**src/rtl/mac_pkg.sv**
```systemverilog
// Shared definitions for the MAC-datapath helper blocks.
//   state_t     : sequencing states of the restoring divider
//   N_DEFAULT   : default divisor/quotient/remainder width
//   cnt_width() : width of the step counter for a given N (at least 1 bit)
package mac_pkg;

    typedef enum logic [1:0] {
        IDLE = 2'd0,
        CALC = 2'd1,
        DONE = 2'd2
    } state_t;

    localparam int N_DEFAULT = 4;

    function automatic int cnt_width(input int n);
        return (n > 1) ? $clog2(n) : 1;
    endfunction

endpackage

```
**src/rtl/seq_restoring_divider_div_step.sv**
```systemverilog
// One combinational restoring-division step.
//   r       : partial remainder (N+1 bits)
//   q       : dividend/quotient shift register (N bits)
//   divisor : unsigned divisor (N bits)
//   r_next  : partial remainder after the step
//   q_next  : shift register after the step, new quotient bit in bit 0
module div_step
    import mac_pkg::*;
#(
    parameter int N = N_DEFAULT
) (
    input  logic [N:0]   r,
    input  logic [N-1:0] q,
    input  logic [N-1:0] divisor,
    output logic [N:0]   r_next,
    output logic [N-1:0] q_next
);

    logic [N+1:0] diff;
    logic [N:0]   r_keep;
    logic [N:0]   q_ext;
    logic         neg;

    // r < divisor holds on entry, so the shifted remainder fits in N+1 bits
    // and the top bit of the N+2-bit difference is a clean borrow flag.
    assign diff   = {r, q[N-1]} - {2'b00, divisor};
    assign neg    = diff[N+1];
    assign r_keep = {r[N-1:0], q[N-1]};
    assign r_next = neg ? r_keep : diff[N:0];
    assign q_ext  = {q, ~neg};
    assign q_next = q_ext[N-1:0];

endmodule

```
**src/rtl/seq_restoring_divider.sv**
```systemverilog
// Sequential unsigned restoring divider: 2N-bit dividend / N-bit divisor,
// one restoring step per clock, valid/ready handshake on both sides.
//   clk, rst_n            : clock, synchronous active-low reset
//   in_valid, in_ready    : operand handshake
//   dividend, divisor     : operands (2N and N bits)
//   out_valid, out_ready  : result handshake
//   quotient, remainder   : registered result (N bits each)
//   div_zero, ovf         : divisor was zero / quotient would not fit in N bits
//
// state | meaning
// IDLE  | waiting for an operand pair (in_ready=1)
// CALC  | one restoring step per edge; error cases spend one idle edge here
// DONE  | result presented, held until out_ready
module seq_restoring_divider
    import mac_pkg::*;
#(
    parameter int N = N_DEFAULT
) (
    input  logic           clk,
    input  logic           rst_n,
    input  logic           in_valid,
    output logic           in_ready,
    input  logic [2*N-1:0] dividend,
    input  logic [N-1:0]   divisor,
    output logic           out_valid,
    input  logic           out_ready,
    output logic [N-1:0]   quotient,
    output logic [N-1:0]   remainder,
    output logic           div_zero,
    output logic           ovf
);

    localparam int CW = cnt_width(N);

    state_t         state;
    state_t         state_nx;
    logic [N:0]     r_q;
    logic [N-1:0]   q_q;
    logic [N-1:0]   dvs_q;
    logic [CW-1:0]  cnt;
    logic           err_dz;
    logic           err_ovf;
    logic [N:0]     r_step;
    logic [N-1:0]   q_step;

    assign in_ready  = (state == IDLE);
    assign out_valid = (state == DONE);

    div_step #(.N(N)) u_step (
        .r       (r_q),
        .q       (q_q),
        .divisor (dvs_q),
        .r_next  (r_step),
        .q_next  (q_step)
    );

    always_ff @(posedge clk) begin
        if (!rst_n) begin
            state <= IDLE;
        end else begin
            state <= state_nx;
        end
    end

    always_comb begin
        state_nx = state;
        case (state)
            IDLE: if (in_valid) state_nx = CALC;
            CALC: if (cnt == '0) state_nx = DONE;
            DONE: if (out_ready) state_nx = IDLE;
            default: state_nx = IDLE;
        endcase
    end

    always_ff @(posedge clk) begin
        if (!rst_n) begin
            r_q       <= '0;
            q_q       <= '0;
            dvs_q     <= '0;
            cnt       <= '0;
            err_dz    <= 1'b0;
            err_ovf   <= 1'b0;
            quotient  <= '0;
            remainder <= '0;
            div_zero  <= 1'b0;
            ovf       <= 1'b0;
        end else begin
            case (state)
                IDLE: begin
                    if (in_valid) begin
                        dvs_q    <= divisor;
                        q_q      <= dividend[N-1:0];
                        div_zero <= 1'b0;
                        ovf      <= 1'b0;
                        if (divisor == '0) begin
                            err_dz  <= 1'b1;
                            err_ovf <= 1'b0;
                            r_q     <= '0;
                            cnt     <= '0;
                        end else if (dividend[2*N-1:N] >= divisor) begin
                            err_dz  <= 1'b0;
                            err_ovf <= 1'b1;
                            r_q     <= '0;
                            cnt     <= '0;
                        end else begin
                            err_dz  <= 1'b0;
                            err_ovf <= 1'b0;
                            r_q     <= {1'b0, dividend[2*N-1:N]};
                            cnt     <= CW'(N - 1);
                        end
                    end
                end
                CALC: begin
                    if (err_dz || err_ovf) begin
                        // Error path: counter is already 0, publish saturated result.
                        quotient  <= '1;
                        remainder <= q_q;
                        div_zero  <= err_dz;
                        ovf       <= err_ovf;
                    end else begin
                        r_q <= r_step;
                        q_q <= q_step;
                        if (cnt == '0) begin
                            quotient  <= q_step;
                            remainder <= r_step[N-1:0];
                        end else begin
                            cnt <= cnt - 1'b1;
                        end
                    end
                end
                default: ;
            endcase
        end
    end

endmodule
```
**config.mk**
```make
export PLATFORM = asap7
export DESIGN_NAME = seq_restoring_divider
export DESIGN_NICKNAME = d
export VERILOG_FILES = /design/src/rtl/mac_pkg.sv /design/src/rtl/seq_restoring_divider_div_step.sv /design/src/rtl/seq_restoring_divider.sv
export SDC_FILE = /design/constraint.sdc
export NUM_CORES = 1
export LEC_CHECK = 0
export BUFFER_PORTS_ARGS = -buffer_cell BUFx2_ASAP7_75t_R
export CAP_MARGIN = 10
export CORE_AREA = 1 1 6.8 9.8
export CORNER = BC
export DETAILED_ROUTE_END_ITERATION = 7
export DIE_AREA = 0 0 7.8 10.8
export PLACE_DENSITY = 0.76
export SLEW_MARGIN = 5
export SYNTH_ARGS = -nofsm -noshare
export SYNTH_HDL_FRONTEND = slang
export SYNTH_SLANG_ARGS = --single-unit
```
**constraint.sdc**
```tcl
# times in ps, capacitances in fF
create_clock -name clk -period 590 [get_ports clk]
set_input_delay 118 -clock clk [delete_from_list [all_inputs] [get_ports clk]]
set_output_delay 118 -clock clk [all_outputs]
set_load 2 [all_outputs]
```
==> results.sh, run 1 <==
export IMPL_status="finished, final reports clean"
export IMPL_cts_buffers=5
export IMPL_cts_tree="built"
export IMPL_drtIter0Drc=39
export IMPL_required_ps=472
export IMPL_avgSynthCellArea_um2=0.121
export IMPL_rows=32
export IMPL_postSynth_asyncResetShare=0
export IMPL_synth_cells=214
export IMPL_yosysWarnings=1
export IMPL_grt_ovfl_total=0
export IMPL_clock_latency_ps=37
export IMPL_cp_arrival_ps=147
export IMPL_routed_wl_um=482
export IMPL_slew_headroom=0.722
export IMPL_cp_slowest_cell="DFFHQNx1"
export IMPL_max_stage_delay_ps=64
export IMPL_postCtsSetupBuffers=0
export IMPL_crit_fanout=8
export IMPL_hpwl_um=377
export IMPL_fp_coreArea_um2=49.5
export IMPL_cts_sinks=29
export IMPL_min_path_type="reg2reg"
export IMPL_syn_nets=231
export IMPL_track_usage=0.0759
export IMPL_switchingPower_uw=78.5
export IMPL_rsz0062_at_grt="no"
export IMPL_vdd_drop_max_mv=3.12
export IMPL_area_growth_pct=14.1
export IMPL_fin_tns_setup_ps=0
export IMPL_grt_pass1_vias=1770
export IMPL_crit_path_start_kind="register"
export IMPL_initial_utilization=0.524
export IMPL_end_kind="output pin"
export IMPL_crit_type="reg2out"
export IMPL_placed_area_um2=28.9
export IMPL_grt_max_degree=26
export IMPL_vias=1847
export IMPL_p_seq_frac=0.423
export IMPL_die_h_um=10.8
export IMPL_numPortBuffers=27
export IMPL_drive_gt1_frac=0.397
export IMPL_fin_ws_ps=325
export IMPL_yosysSeqAreaShare=0.326
export IMPL_fp_dieW_um=7.80
export IMPL_crit_family="flip-flops"
export IMPL_report_final_slew_viol_count=0
export IMPL_dieArea_um2=84.2
export IMPL_swShare=0.344
export IMPL_vias_per_cell=6.10
export IMPL_min_period_ps=265
export IMPL_synthFlopType="DFFHQNx1"
export IMPL_postCtsHoldBufs=0
export IMPL_clkPwrFrac=0.201
export IMPL_grt_pass1_wl_um=795
export IMPL_hold_viol_final=0
export IMPL_finalSetupViolCount=0
export IMPL_path_cells="INVx5, AND2x2, BUFx2"
export IMPL_htree_levels=2
export IMPL_p_total_uw=228
export IMPL_clockBufferDepth=2
export IMPL_p_int_uw=150
export IMPL_fmax_mhz=3770
export IMPL_combPwrFrac=0.377
export IMPL_ioPinCount=28
export IMPL_p_leak_uw=0.0173
export IMPL_route_detailed_drc=0
export IMPL_diodes=0
export IMPL_fin_nets=255
export IMPL_wl_per_cell_um=1.59
export IMPL_n_fill_cell=302
export IMPL_fin_crit_sh=0.449
export IMPL_power_density_mw_per_mm2=7720
export IMPL_dr_pass1_iters=4
export IMPL_routabilityCongestion=0.539
export IMPL_post_synth_num_cell_types=35
export IMPL_clkTransAtPathRegs_ps=23
export IMPL_pre_cts_ws_ps=294
export IMPL_maxCapViolCount=0
export IMPL_synth_seq_cells=29
export IMPL_cp_num_buf_inv=2
export IMPL_antenna_left=0
export IMPL_netlist_area_um2=25.9
export IMPL_finClkSkew_ps=3.57
export IMPL_cts_root_buf="BUFx2"
export IMPL_final_area_um2=29.6
export IMPL_worst_pin_slew_ps=88.8
export IMPL_cts_resized=0
## kinds of logic after synthesis
| logic type | count (synthesis) | share of synthesized area |
|---|---|---|
| AO/OA/AOI/OAI | 64 | 0.295 |
| XOR/XNOR | 6 | 0.0371 |
| adder cells (fa/ha/maj) | 4 | 0.0231 |
| buffers and inverters | 48 | 0.0985 |
| flip-flops | 29 | 0.326 |
| AND/OR/NAND/NOR | 63 | 0.219 |
## per-layer routing
metal  global-route usage  up-vias  wire length [um]
M7                      0        -                 0
M6                      0        0                 0
M5                 0.0245        0                13
M4                 0.0293       14                44
M3                  0.167       86               258
M2                  0.146      966               166
M1                      -      781                 -
## worst paths after layout
kind                               start         to  slack [ps]  cells after the start
worst max register to register  dvs_q[0]     r_q[3]         335                     10
worst min register to register    q_q[1]     q_q[1]          46                      1
worst max-delay path            state[1]  out_valid         325                      3
worst min-delay path              q_q[1]     q_q[1]          46                      1
## cells in the mapped netlist, types with 4 or more instances
| library cell | count | area, um2 |
|---|---|---|
| AND2x2 | 17 | 1.49 |
| AND3x1 | 8 | 0.700 |
| AO21x1 | 13 | 1.14 |
| AO221x1 | 10 | 1.46 |
| AOI21x1 | 4 | 0.467 |
| BUFx2 | 8 | 0.583 |
| DFFHQNx1 | 29 | 8.46 |
| INVx1 | 36 | 1.57 |
| NAND2x1 | 14 | 1.22 |
| NOR2x1 | 10 | 0.875 |
| OA211x2 | 19 | 2.22 |
| OA21x2 | 7 | 0.714 |
| OR2x2 | 4 | 0.350 |
| XNOR2x2 | 5 | 0.802 |
## layout make-up
type / instances / area [um2] / area share
multi-input combinational: 137 / 14.9 / 0.504
timing repair buffer: 27 / 1.97 / 0.0666
clock inverter: 1 / 0.0729 / 0.00247
sequential: 29 / 8.46 / 0.286
clock buffer: 7 / 0.554 / 0.0187
inverter: 38 / 1.74 / 0.0587
tap: 64 / 1.87 / 0.0631
## flip-flops by register name, indices dropped and copies added, names as in the netlist
register,cells
dvs_q,4
err_ovf,1
state,2
cnt,2
ovf,1
quotient,4
q_q,4
err_dz,1
r_q,5
div_zero,1
remainder,4
## stage by stage
step | hold slack, ps | cells | util
final | 46.1 | 303 | 0.598
after CTS | 45.7 | 303 | 0.598
after global routing | 46.9 | 303 | 0.598
after global placement | 45.5 | 295 | 0.585
after detailed placement | 44.8 | 295 | 0.585
after floorplan | 43.0 | 214 | -
## worst reg2reg max path, delay by kind of cell (launching register included)
kind	cells	stage delay (ps)
buffers and inverters	2	26
adder cells (fa/ha/maj)	2	47
AND/OR/NAND/NOR	2	40
AO/OA/AOI/OAI	2	34
XOR/XNOR	2	56
flip-flops	1	44
## cells in the final DEF, fill, tap and decap left out, types with 8 or more instances in the layout
master    synthesis  layout
AO21x1           13      13
AND3x1            8       8
AO221x1          10      10
NOR2x1           10      10
OA211x2          19      19
NAND2x1          14      14
AND2x2           17      17
INVx1            36      36
DFFHQNx1         29      29
BUFx2             8      33
## power groups by stage
stage               Clock, uW  Sequential [uW]  Combinational [uW]
finish                   45.8             96.5                85.9
detailed placement          0             99.6                86.1
CTS                      46.3             96.7                86.2
global route             48.4             97.4                90.0
floorplan                   0             97.3                76.6
global placement            0             99.7                85.8
(Power assumes the default switching activity.)
==> inputs of run 2 (changes only) <==
--- a/config.mk
+++ b/config.mk
@@ -5,13 +5,14 @@
 export SDC_FILE = /design/constraint.sdc
 export NUM_CORES = 1
 export LEC_CHECK = 0
+export ABC_AREA = 1
 export BUFFER_PORTS_ARGS = -buffer_cell BUFx2_ASAP7_75t_R
 export CAP_MARGIN = 10
-export CORE_AREA = 1 1 6.8 9.8
+export CORE_AREA = 1 1 6.8 9.9
 export CORNER = BC
 export DETAILED_ROUTE_END_ITERATION = 7
-export DIE_AREA = 0 0 7.8 10.8
-export PLACE_DENSITY = 0.76
+export DIE_AREA = 0 0 7.8 10.9
+export PLACE_DENSITY = 0.77
 export SLEW_MARGIN = 5
 export SYNTH_ARGS = -nofsm -noshare
 export SYNTH_HDL_FRONTEND = slang
==> constraint.sdc (replaced) <==
# times in ps, capacitances in fF
create_clock -name clk -period 270 [get_ports clk]
set_input_delay 54 -clock clk [delete_from_list [all_inputs] [get_ports clk]]
set_output_delay 54 -clock clk [all_outputs]
set_load 2 [all_outputs]
==> results.sh, run 2 <==
export IMPL_report_final_slew_viol_count=0
export IMPL_synth_compound_area_share=0.350
export IMPL_fin_crit_sh=0.854
export IMPL_vias=1858
export IMPL_wl_per_cell_um=1.41
export IMPL_synth_seq_cells=29
export IMPL_antenna_left=0
export IMPL_initial_utilization=0.539
export IMPL_synth_comb_area_leader="compound AO/OA/AOI/OAI gates"
export IMPL_vias_per_cell=5.88
export IMPL_clock_latency_ps=38
export IMPL_min_path_type="in2reg"
export IMPL_hpwl_um=365
export IMPL_grt_ovfl_total=0
export IMPL_synth_simple_gate_area_frac=0.181
export IMPL_largest_reg_flops=5
export IMPL_synth_top_area_frac=0.317
export IMPL_worst_pin_slew_ps=67.6
export IMPL_fin_nets=268
export IMPL_top_register="r_q"
export IMPL_synth_cells=222
export IMPL_drive_gt1_frac=0.325
export IMPL_ioPinCount=28
export IMPL_synthFlopType="DFFHQNx1"
export IMPL_synth_area_top_cells="DFFHQNx1 (32%), AOI21x1 (7.9%), OA21x2 (7.3%), INVx1 (6.9%), NAND2x1 (6.6%)"
export IMPL_cts_resized=0
export IMPL_diodes=0
export IMPL_ff2ff_path_depth=11
export IMPL_vdd_drop_max_mv=10.6
export IMPL_wl_m4_um=35
export IMPL_netlist_area_um2=26.7
export IMPL_yosysSeqAreaShare=0.317
export IMPL_grt_pass1_wl_um=761
export IMPL_synth_most_common_cell="INVx1"
export IMPL_fmax_mhz=4330
export IMPL_syn_nets=239
export IMPL_dieArea_um2=85.0
export IMPL_rows=32
export IMPL_cts_root_buf="BUFx2"
export IMPL_p_leak_uw=0.0172
export IMPL_rsz0062_at_grt="no"
export IMPL_r2r_setup_slack_ps=39
export IMPL_min_period_ps=231
export IMPL_route_detailed_drc=0
export IMPL_hold_viol_final=0
export IMPL_fp_coreArea_um2=49.5
export IMPL_synth_top_area_cell="DFFHQNx1"
export IMPL_status="finished, final reports clean"
export IMPL_grt_pass1_vias=1803
export IMPL_dr_pass1_iters=2
export IMPL_htree_levels=2
export IMPL_finClkSkew_ps=3.27
export IMPL_crit_fanout=5
export IMPL_pre_cts_ws_ps=39.3
export IMPL_power_density_mw_per_mm2=18400
export IMPL_post_synth_num_cell_types=31
export IMPL_routabilityCongestion=0.569
export IMPL_routed_wl_um=446
export IMPL_synth_fa_ha_area_frac=0.00765
export IMPL_n_fill_cell=274
export IMPL_fp_dieW_um=7.80
export IMPL_final_common_cell="INVx1"
export IMPL_required_ps=301
export IMPL_clockBufferDepth=2
export IMPL_finalSetupViolCount=0
export IMPL_end_kind="register"
export IMPL_area_growth_pct=15.4
export IMPL_fin_ws_ps=39.3
export IMPL_crit_path_start_kind="register"
export IMPL_yosysWarnings=1
export IMPL_cts_tree="built"
export IMPL_track_usage=0.0702
export IMPL_slew_headroom=0.789
export IMPL_drtIter0Drc=17
export IMPL_maxCapViolCount=0
export IMPL_clkTransAtPathRegs_ps=22
export IMPL_wl_m3_um=233
export IMPL_hold_depth=2
export IMPL_m2_length_um=158
export IMPL_postSynth_asyncResetShare=0
export IMPL_avgSynthCellArea_um2=0.120
export IMPL_synth_common_cells="INVx1 (42), DFFHQNx1 (29), NAND2x1 (20)"
export IMPL_cts_sinks=29
export IMPL_grt_max_degree=14
export IMPL_crit_type="reg2reg"
export IMPL_fin_tns_setup_ps=0
export IMPL_synthXorXnorAreaFrac=0.0312
export IMPL_numPortBuffers=27
export IMPL_die_h_um=10.9
export IMPL_postCtsHoldBufs=0
export IMPL_layout_common_cells="INVx1 (42), BUFx2 (32), DFFHQNx1 (29)"
export IMPL_postCtsSetupBuffers=0
export IMPL_cts_buffers=5
export IMPL_cp_arrival_ps=262
run 2: cell types whose count changed after synthesis, moves of 5 or more:
cell,change
AND2x2,-9
AND3x1,-5
AO21x1,+5
AO221x1,-10
AOI21x1,+14
INVx1,+6
NAND2x1,+6
OA211x2,-16
OA21x2,+12
OAI21x1,+13
run 2: final cells by class:
cell class / count / area [um2] / share of cell area
clock buffers: 7 / 0.714 / 0.0232
well taps: 64 / 1.87 / 0.0607
inverters: 45 / 2.01 / 0.0654
multi-input cells: 138 / 15.2 / 0.494
repair buffers: 32 / 2.41 / 0.0782
flip-flops and latches: 29 / 8.46 / 0.275
clock inverters: 1 / 0.102 / 0.00332
run 2: per-layer routing:
layer	up-vias	GRT usage	share of wire
M3	68	0.145	0.52
M1	775	-	-
M5	0	0.0303	0.043
M4	18	0.0306	0.078
M6	0	0	0
M7	-	0	0
M2	997	0.136	0.35
run 2: final timing paths:
check                end   startpoint
max               q_q[0]     dvs_q[0]
min             dvs_q[2]   divisor[2]
max reg2reg       q_q[0]     dvs_q[0]
min reg2reg  quotient[2]  quotient[2]
run 2: critical path: stages, from the launching register on:
cell and delay (ps):
DFFHQNx1 42, INVx1 13, NAND2x1 14, INVx1 12, FAx1 19, INVx1 17
NOR2x1 13, OAI21x1 19, NAND3x2 15, NAND2x2 21, AO21x1 17, AND3x2 19
run 2: cells by family (layout without fill, tap and decap cells):
family                     count (synthesis)  after routing
xor gates and xnor gates                   5              5
AOI/OAI and AO/OA                         83             83
buffers and inverters                     55             85
DFF                                       29             29
adders and majority gates                  1              1
and+or+nand+nor                           49             49
run 2: power by group:
part	internal, uW	leakage, uW	switching (uW)	total [uW]
Sequential	191	0.00470	23.4	214
Clock	61.7	0.000614	63.0	125
Combinational	96.9	0.0119	129	226
Total	349	0.0172	216	565
run 2: metrics by stage:
stage	hold WS, ps	area [um2]	util	instances	power (uW)
2_1_floorplan	40.7	26.7	-	222	422
3_3_place_gp	42.1	29.9	0.606	308	446
3_5_place_dp	41.8	29.9	0.606	308	447
4_1_cts	29.7	30.8	0.622	316	567
5_1_grt	28.4	30.8	0.622	316	584
6_report	30.3	30.8	0.622	316	565
